==> src/rtl/button_pkg.sv <==
// Shared types and helpers for the button event decoder.
package button_pkg;

  // Widest button vector the decoder supports.
  localparam int MAX_BUTTONS = 32;
  localparam int MAX_IDX_W   = 5;

  // Auto-repeat tracker states.
  typedef enum logic {
    IDLE  = 1'b0,
    TRACK = 1'b1
  } rpt_state_t;

  // Index of the lowest set bit; 0 when the vector is empty.
  function automatic logic [MAX_IDX_W-1:0] prio_enc(input logic [MAX_BUTTONS-1:0] vec);
    logic [MAX_IDX_W-1:0] idx;
    idx = {MAX_IDX_W{1'b0}};
    for (int i = MAX_BUTTONS - 1; i >= 0; i--) begin
      if (vec[i]) begin
        idx = MAX_IDX_W'(i);
      end
    end
    return idx;
  endfunction

endpackage

==> src/rtl/button_debounce.sv <==
// One button channel: 2-FF synchroniser followed by a stable-count debouncer.
// level is the registered debounced state; rise/fall flag the edge at which
// level is about to flip, so the parent can register its pulses in step with it.
module button_debounce #(
  parameter int DEBOUNCE_CYCLES = 50000
) (
  input  logic clk,
  input  logic reset,
  input  logic raw,
  output logic level,
  output logic rise,
  output logic fall
);

  localparam int CNT_W = $clog2(DEBOUNCE_CYCLES);

  logic             sync1_q;
  logic             sync2_q;
  logic             level_q;
  logic [CNT_W-1:0] cnt_q;
  logic             flip_s;

  // The level flips once the input has differed for DEBOUNCE_CYCLES samples.
  assign flip_s = (sync2_q != level_q) && (cnt_q == CNT_W'(DEBOUNCE_CYCLES - 1));

  // Synchronise the raw line and count consecutive samples that disagree with the stable level.
  always_ff @(posedge clk) begin
    if (reset) begin
      sync1_q <= 1'b0;
      sync2_q <= 1'b0;
      level_q <= 1'b0;
      cnt_q   <= {CNT_W{1'b0}};
    end else begin
      sync1_q <= raw;
      sync2_q <= sync1_q;
      if (sync2_q == level_q) begin
        cnt_q <= {CNT_W{1'b0}};
      end else if (flip_s) begin
        level_q <= sync2_q;
        cnt_q   <= {CNT_W{1'b0}};
      end else begin
        cnt_q <= cnt_q + CNT_W'(1);
      end
    end
  end

  assign level = level_q;
  assign rise  = flip_s & sync2_q;
  assign fall  = flip_s & ~sync2_q;

endmodule

==> src/rtl/button_event_decoder.sv <==
// Front-panel button decoder: debounced levels, press/release pulses,
// lowest-index encode with valid strobe, and auto-repeat of the last pressed button.
module button_event_decoder
  import button_pkg::*;
#(
  parameter int NUM_BUTTONS     = 16,
  parameter int IDX_W           = $clog2(NUM_BUTTONS),
  parameter int DEBOUNCE_CYCLES = 50000,
  parameter int REPEAT_DELAY    = 25000000,
  parameter int REPEAT_PERIOD   = 5000000
) (
  input  logic                   clk,
  input  logic                   reset,
  input  logic [NUM_BUTTONS-1:0] button_raw,
  input  logic                   repeat_en,
  output logic [NUM_BUTTONS-1:0] buttons,
  output logic [NUM_BUTTONS-1:0] press,
  output logic [NUM_BUTTONS-1:0] release_o,
  output logic [IDX_W-1:0]       button_num,
  output logic                   button_valid
);

  localparam int RPT_MAX = (REPEAT_DELAY > REPEAT_PERIOD) ? REPEAT_DELAY : REPEAT_PERIOD;
  localparam int CNT_W   = $clog2(RPT_MAX + 1);

  logic [NUM_BUTTONS-1:0] level_s;
  logic [NUM_BUTTONS-1:0] rise_s;
  logic [NUM_BUTTONS-1:0] fall_s;

  for (genvar g = 0; g < NUM_BUTTONS; g++) begin : g_chan
    button_debounce #(
      .DEBOUNCE_CYCLES(DEBOUNCE_CYCLES)
    ) u_debounce (
      .clk  (clk),
      .reset(reset),
      .raw  (button_raw[g]),
      .level(level_s[g]),
      .rise (rise_s[g]),
      .fall (fall_s[g])
    );
  end

  rpt_state_t             state_q;
  logic [IDX_W-1:0]       trk_idx_q;
  logic [CNT_W-1:0]       rpt_cnt_q;
  logic [NUM_BUTTONS-1:0] press_q;
  logic [NUM_BUTTONS-1:0] release_q;
  logic [IDX_W-1:0]       num_q;
  logic                   valid_q;

  logic                   rpt_hit_s;
  logic [NUM_BUTTONS-1:0] press_d;
  logic [IDX_W-1:0]       edge_idx_s;
  logic [IDX_W-1:0]       num_d;

  // Merge debounce press edges with the auto-repeat pulse and encode both.
  always_comb begin
    rpt_hit_s  = 1'b0;
    press_d    = rise_s;
    edge_idx_s = IDX_W'(prio_enc(MAX_BUTTONS'(rise_s)));
    if ((state_q == TRACK) && repeat_en && (rpt_cnt_q == {CNT_W{1'b0}})) begin
      rpt_hit_s = 1'b1;
      press_d   = rise_s | (NUM_BUTTONS'(1) << trk_idx_q);
    end else begin
      rpt_hit_s = 1'b0;
      press_d   = rise_s;
    end
    num_d = IDX_W'(prio_enc(MAX_BUTTONS'(press_d)));
  end

  // Repeat tracker FSM and registered event outputs; a new press edge always retargets.
  always_ff @(posedge clk) begin
    if (reset) begin
      state_q   <= IDLE;
      trk_idx_q <= {IDX_W{1'b0}};
      rpt_cnt_q <= {CNT_W{1'b0}};
      press_q   <= {NUM_BUTTONS{1'b0}};
      release_q <= {NUM_BUTTONS{1'b0}};
      num_q     <= {IDX_W{1'b0}};
      valid_q   <= 1'b0;
    end else begin
      press_q   <= press_d;
      release_q <= fall_s;
      valid_q   <= |press_d;
      if (|press_d) begin
        num_q <= num_d;
      end else begin
        num_q <= num_q;
      end
      case (state_q)
        IDLE: begin
          if (|rise_s) begin
            state_q   <= TRACK;
            trk_idx_q <= edge_idx_s;
            rpt_cnt_q <= CNT_W'(REPEAT_DELAY - 1);
          end else begin
            state_q <= IDLE;
          end
        end
        TRACK: begin
          if (|rise_s) begin
            trk_idx_q <= edge_idx_s;
            rpt_cnt_q <= CNT_W'(REPEAT_DELAY - 1);
          end else if (fall_s[trk_idx_q]) begin
            state_q <= IDLE;
          end else if (rpt_hit_s) begin
            rpt_cnt_q <= CNT_W'(REPEAT_PERIOD - 1);
          end else if (repeat_en) begin
            rpt_cnt_q <= rpt_cnt_q - CNT_W'(1);
          end else begin
            rpt_cnt_q <= rpt_cnt_q;
          end
        end
        default: begin
          state_q <= IDLE;
        end
      endcase
    end
  end

  assign buttons      = level_s;
  assign press        = press_q;
  assign release_o    = release_q;
  assign button_num   = num_q;
  assign button_valid = valid_q;

endmodule

==> config.mk <==
export PLATFORM = ihp-sg13g2
export DESIGN_NAME = button_event_decoder
export DESIGN_NICKNAME = d
export VERILOG_FILES = /design/src/rtl/button_pkg.sv /design/src/rtl/button_debounce.sv /design/src/rtl/button_event_decoder.sv
export SDC_FILE = /design/constraint.sdc
export NUM_CORES = 1
export LEC_CHECK = 0
export ABC_AREA = 1
export BUFFER_PORTS_ARGS = -buffer_cell sg13g2_buf_2
export CORE_ASPECT_RATIO = 1.4
export CORE_MARGIN = 20
export CORE_UTILIZATION = 47
export CTS_CLUSTER_DIAMETER = 30
export DETAILED_ROUTE_END_ITERATION = 16
export GPL_ROUTABILITY_DRIVEN = 0
export PLACE_DENSITY = 0.63
export SYNTH_ARGS = -nofsm -noshare
export SYNTH_HDL_FRONTEND = slang
export SYNTH_SLANG_ARGS = --single-unit
==> constraint.sdc <==
create_clock -name clk -period 3 [get_ports clk]
set_clock_uncertainty 0.2 [all_clocks]
set_input_delay 0.45 -clock clk [delete_from_list [all_inputs] [get_ports clk]]
set_output_delay 0.45 -clock clk [all_outputs]
set_load 0.02 [all_outputs]
==> results of run 1 <==
-- cells by family (layout without fill, tap and decap cells) --
family,Yosys count,in the layout,share of synthesized area (%)
AND/OR/NAND/NOR,1146,1146,31.0
flip-flops,371,371,57.6
XOR/XNOR,23,23,1.06
buffers and inverters,349,614,7.45
other,1,371,0.0230
AO/OA/AOI/OAI,85,85,2.87
-- worst paths after layout --
| path | start | to | slack, ns | depth (start not counted) |
|---|---|---|---|---|
| setup reg to reg | rpt_cnt_q[0]$_SDFFE_PP0P_ | button_num[0]$_SDFFE_PP0P_ | 0.44 | 21 |
| hold / removal | g_chan[4].u_debounce.sync1_q$_SDFF_PP0_ | g_chan[4].u_debounce.sync2_q$_SDFF_PP0_ | 0.06 | 1 |
| hold reg to reg | g_chan[4].u_debounce.sync1_q$_SDFF_PP0_ | g_chan[4].u_debounce.sync2_q$_SDFF_PP0_ | 0.06 | 1 |
| setup / recovery | rpt_cnt_q[0]$_SDFFE_PP0P_ | button_num[0]$_SDFFE_PP0P_ | 0.44 | 21 |
-- registers in the layout, summed over array words and instances (netlist names) --
name,cells
g_chan.u_debounce.sync1_q,16
button_num,4
release_o,16
button_valid,1
state_q,1
rpt_cnt_q,25
trk_idx_q,4
press,16
g_chan.u_debounce.cnt_q,256
g_chan.u_debounce.sync2_q,16
g_chan.u_debounce.level,16
-- what timing repair did --
action	CTS	global route
endpoints found under the hold margin	0	10
hold buffers	0	10
resized for setup	0	0
setup buffers	0	0
setup endpoints to repair	0	0
-- synthesized netlist by cell type, types with 2 or more instances --
cell type,number
nor3_2,7
dfrbpq_1,371
a22oi_1,4
a21oi_1,32
and2_1,7
buf_2,10
nand2b_1,6
nor3_1,314
nand3_1,50
inv_2,71
or2_1,2
a21oi_2,12
buf_1,66
xor2_1,14
a21o_1,5
inv_4,3
nand4_1,18
nor2b_1,90
nand2_2,63
nor2_2,20
and3_1,2
buf_4,7
xnor2_1,9
buf_8,4
o21ai_1,24
nor2_1,348
nand2_1,178
nor4_1,31
nor2b_2,7
a221oi_1,8
inv_1,187
-- layer usage --
layer / track usage (%) / share of wire [%]
Metal4: 0.118 / 2.5
Metal2: 20.0 / 60
Metal5: 0 / 0.020
Metal3: 10.7 / 38
-- through the flow --
stage / instance area, µm² / instances / util (%) / worst slack, ns
2_1_floorplan: 34200 / 2345 / - / 0.977
3_3_place_gp: 34600 / 2392 / 52.3 / 0.556
3_5_place_dp: 34600 / 2392 / 52.3 / 0.476
4_1_cts: 41700 / 2600 / 63.1 / 0.477
5_1_grt: 41900 / 2610 / 63.4 / 0.168
6_report: 41900 / 2610 / 63.4 / 0.444
-- cell type report --
class / instances / area, µm² / share of cell area [%]
Timing Repair Buffer: 144 / 1260 / 3.02
Inverter: 262 / 1580 / 3.78
Sequential cell: 371 / 18200 / 43.4
Tie cell: 371 / 2690 / 6.43
Multi-Input combinational cell: 1254 / 11000 / 26.3
Clock inverter: 49 / 357 / 0.854
Clock buffer: 159 / 6780 / 16.2
-- power by group --
part	switching, mW	total, mW	internal (mW)
Sequential	0.0103	6.75	6.74
Combinational	0.101	0.138	0.0366
Clock	2.38	9.64	7.26
-- placed cells by master, fill, tap and decap left out, types with 2 or more instances in the layout --
cell and n:
dfrbpq_1 371, tiehi 371, nor2_1 348, nor3_1 314, inv_1 208, nand2_1 178, buf_16 139, nor2b_1 90
inv_2 88, buf_2 71, nand2_2 63, buf_1 63, nand3_1 50, a21oi_1 32, nor4_1 31, o21ai_1 24
nor2_2 20, buf_8 20, nand4_1 18, xor2_1 14, inv_4 14, a21oi_2 12, dlygate4sd3_1 10, xnor2_1 9
a221oi_1 8, nor3_2 7, nor2b_2 7, and2_1 7, nand2b_1 6, a21o_1 5, a22oi_1 4, and3_1 2
or2_1 2
-- critical path: stages, from the launching register on --
cell and delay (ns):
dfrbpq_1 0.20, nor2_2 0.10, nand4_1 0.20, nor3_2 0.16
nand4_1 0.33, nor3_2 0.16, nand2_2 0.21, inv_8 0.06
buf_1 0.19, a21oi_2 0.12, nand2_2 0.06, nand2_2 0.05
nand2_2 0.03, nand2_2 0.05, nand2_2 0.04, nand2_2 0.05
nand2_2 0.03, nand2_2 0.05, nand2_2 0.04, nand2_2 0.05
nand2_2 0.04, a21oi_2 0.05
==> flow_summary.ini, run 1 <==
[sta]
maxSlewViolCount = 0
finalHoldViolations = 0
holdWs_ns = 0.0568
relSlewSlack_pct = 84.9
period_share_pct = 85.2
drv_fanout = 1
fin_setup_tns_ns = 0
tightestPinTransition_ns = 0.378
rsz0062_at_grt = no
period_needed_ns = 2.56
clock.fmax_mhz = 391
setup_viol = 0

[cts]
cts_tree = done
path_clk_slew_ns = 0.02
clockBufferDepth = 3
htreeDepth = 4
clkLatencyLatePin_ns = 0.34
clock_sinks = 371
cts_buffers = 115
ctsRootBufferMaster = buf_16

[run]
max_cap_violations = 0

[floorplan]
core_region_area_mm2 = 0.0660
rows = 80
die_area_mm2 = 0.0898
initial_core_util_pct = 47.8
io_pins = 72
fp.dieH_um = 347
die_w_um = 259
tap-cell-count = 0

[detailed_routing]
ant_nets = 0
wl_um = 49700
drtIter0Drc = 515
wl_per_cell_um = 19.0
vias = 13300
dr_wl_metal4_um = 1240
first_pass_iters = 5
metal3_length_um = 18700
viasPerCell = 5.10
drt-metal2-wl_um = 29700
drc = 0

[synthesis]
synthesis.area_mm2 = 0.0316
ys_seq_area_share_pct = 57.6
synthCells = 1975
synth.top_cell.area_share_pct = 57.6
syn_area_per_cell_um2 = 16.0
ys_ff_latch = 371
yosys_warnings = 1
ys_types = 36
synth_area_leaders = dfrbpq_1 (58%), nor3_1 (9.0%), nor2_1 (8.0%), nand2_1 (4.1%), inv_1 (3.2%)
synthFlopType = dfrbpq_1
yosys.area.top_type = dfrbpq_1

[pwr]
powerDensity_mw_per_mm2 = 395
power.leakage_nw = 1820
peakVddDrop_uv = 10500
finalPower_mw = 16.5

[place]
port_buffers = 71
hpwl_um = 37300

[global_route]
gr-total-overflow = 0
antenna_found_initial = 0
grtUsageTotal_pct = 7.47
grt_pass1_wl_um = 82000
grt_max_degree = 17
first_global_vias = 13500

[finish]
area_delta_synth_final_pct = 32.7
fillers = 3248
fin_nets = 2538
antennaDiodeCount = 0
drive_above_1_share_pct = 17.0

[worst_setup_path]
timing.critical_path.from_type = flop
required_ns = 3.01
arrival_ns = 2.57
end_kind = flop
path_max_fanout = 7
path_class = reg2reg

[outcome]
failed_checks = fanout limit
status = finished, violations left

[hold_path]
hold_class = reg2reg
No activity file was read; power rests on OpenSTA's default activity.
==> run 2, diff against run 1 <==
- SYNTH_HIERARCHICAL: not set -> 1
==> flow_summary.ini, run 2 <==
[outcome]
status = finished, violations left
failed_checks = fanout limit

[detailed_routing]
drc = 0
vias = 13500
ant_nets = 0
wl_um = 50500
viasPerCell = 5.21
drtIter0Drc = 539
wl_per_cell_um = 19.5
first_pass_iters = 4

[pwr]
power_frac_seq_pct = 44.8
p_sw_mw = 2.21
combPwrFrac_pct = 0.9
peakVddDrop_uv = 8270
clock_power_share_pct = 54.4
p_sw_share_pct = 14.7
power.leakage_nw = 1850
finalPower_mw = 15.1
powerDensity_mw_per_mm2 = 367
p_int_mw = 12.9

[sta]
relSlewSlack_pct = 84.9
tightestPinTransition_ns = 0.378
maxSlewViolCount = 0
fin_setup_tns_ns = 0
clock.fmax_mhz = 366
holdWs_ns = 0.0535
finalHoldViolations = 0
setup_viol = 0
drv_fanout = 1
period_needed_ns = 2.73
period_share_pct = 91.2
rsz0062_at_grt = no

[synthesis]
synthCells = 1953
yosys.area.top_type = dfrbpq_1
ys_seq_area_share_pct = 57.3
synthFlopType = dfrbpq_1
yosys_warnings = 19
synth_area_leaders = dfrbpq_1 (57%), nor2_1 (7.9%), nor3_1 (7.2%), inv_1 (4.1%), nor2b_1 (3.8%)
ys_types = 30
synth.top_cells.by_count = dfrbpq_1 (371), nor2_1 (345), nor3_1 (253)
syn_area_per_cell_um2 = 16.2
ys_ff_latch = 371
synthMostInstantiatedCell = dfrbpq_1
synth.top_cell.area_share_pct = 57.3
synthesis.area_mm2 = 0.0317

[run]
max_cap_violations = 0

[floorplan]
die_w_um = 260
core_region_area_mm2 = 0.0663
tap-cell-count = 0
die_area_mm2 = 0.0901
initial_core_util_pct = 47.8
rows = 80
io_pins = 72
fp.dieH_um = 347

[worst_setup_path]
slowest_delay_ns = 0.23
cp_slowest_cell = nand4_1
required_ns = 2.98
arrival_ns = 2.72
path_max_fanout = 7
path_class = reg2reg
path_cells = nor2_1 -> nand3_1 -> nor4_1 -> nand4_1 -> nor2b_1 -> inv_1 -> nand2_1 -> nor2b_1 -> nor2b_1 -> nand2_1 -> inv_1 -> nand2_1 -> inv_1 -> nand2b_1 -> nand2_1 -> inv_1 -> nand2_1 -> inv_1 -> buf_1 -> a221oi_1
timing.critical_path.from_type = flop
end_kind = flop

[cts]
htreeDepth = 4
clock_sinks = 371
cts_buffers = 107
cts_tree = done
path_clk_slew_ns = 0.02
ctsRootBufferMaster = buf_16
clockBufferDepth = 3
clkLatencyLatePin_ns = 0.33
cts_hold_buffers = 0

[global_route]
gr-total-overflow = 0
first_global_vias = 13500
antenna_found_initial = 0
grt_max_degree = 17
grt_pass1_wl_um = 82800
grtUsageTotal_pct = 7.50

[finish]
final_cell_mix = dfrbpq_1 (371), tiehi (371), nor2_1 (345)
reg_top3 = g_chan.u_debounce/cnt_q: 256 flops, rpt_cnt_q: 25 flops
drive_above_1_share_pct = 14.4
largest_reg_flops = 256
regMostFlops = g_chan.u_debounce/cnt_q
antennaDiodeCount = 0
area_delta_synth_final_pct = 29.4
fin_nets = 2535

[hold_path]
hold_class = reg2reg

[place]
hpwl_um = 38500
port_buffers = 71
## run 2: cell types whose count changed after synthesis, moves of 12 or more
cell	before	now
buf_1	66	27
nand2_1	178	146
nor2_2	20	3
inv_2	71	3
tiehi	1	17
and2_1	7	19
nor2b_1	90	132
nor3_1	314	253
inv_1	187	241
nand2_2	63	45
nor3_2	7	50
nand2b_2	1	16
o21ai_1	24	38
nand4_1	18	59
## run 2: final timing paths
check,from,to,slack [ns],cells past startpoint
worst max-delay path,g_chan[13].u_debounce/cnt_q[10]$_SDFF_PP0_,rpt_cnt_q[19]$_SDFFE_PP0P_,0.27,20
worst min-delay path,g_chan[10].u_debounce/sync1_q$_SDFF_PP0_,g_chan[10].u_debounce/sync2_q$_SDFF_PP0_,0.05,1
worst max register to register,g_chan[13].u_debounce/cnt_q[10]$_SDFF_PP0_,rpt_cnt_q[19]$_SDFFE_PP0P_,0.27,20
worst min register to register,g_chan[10].u_debounce/sync1_q$_SDFF_PP0_,g_chan[10].u_debounce/sync2_q$_SDFF_PP0_,0.05,1
## run 2: layout make-up
cell class	count	area, µm²
fillers	3348	25300
flip-flops and latches	371	18200
multi-input cells	1288	11800
clock buffers	136	5690
tie cells	371	2690
inverters	244	1330
repair buffers	133	1100
clock inverters	42	276
## run 2: cell families (layout without fill, tap and decap cells)
group,Yosys count,after routing,share of synthesized area [%]
AO/OA/AOI/OAI,99,99,3.13
XOR/XNOR,19,19,0.870
buffers and inverters,277,555,5.24
flip-flops,371,371,57.3
other,17,371,0.389
AND/OR/NAND/NOR,1170,1170,33.0
## run 2: power by group through the flow
stage / clock network [mW] / logic [mW] / registers (mW)
after detailed placement: 0 / 0.127 / 6.79
after global placement: 0 / 0.127 / 6.79
after CTS: 8.28 / 0.127 / 6.74
final: 8.19 / 0.134 / 6.75
after floorplan: 0 / 0.0937 / 6.79
after global routing: 8.52 / 0.156 / 6.74
## run 2: routing by layer
metal   part of all wire [%]  vias up  wire [µm]  track usage [%]
Metal5                     0        -          0                0
Metal1                     -     7509          -                -
Metal3                    38      190      19200             10.4
Metal2                    59     5762      30000             20.6
Metal4                   2.6        0       1330            0.158
## run 2: timing repair
action | 4_1_cts | 5_1_grt
endpoints found under the setup margin | 0 | 7
setup buffers | 0 | 1
gates resized for setup | 0 | 4
## run 2: worst max-delay path: cells and delay by family, from the launching register on
family | cells | cell delay (ns)
compound gates | 1 | 0.12
buf+inv | 6 | 0.72
flops | 1 | 0.19
simple gates | 13 | 1.39
## run 2: per-stage QoR
stage / std cells / instance area [µm²] / util (%) / setup slack [ns]
final: 2585 / 41000 / 61.9 / 0.265
after global routing: 2585 / 41000 / 61.9 / 0.00795
after CTS: 2584 / 41000 / 61.8 / 0.256
after detailed placement: 2406 / 35000 / 52.8 / 0.263
after global placement: 2406 / 35000 / 52.8 / 0.358
after floorplan: 2307 / 34300 / - / 0.781
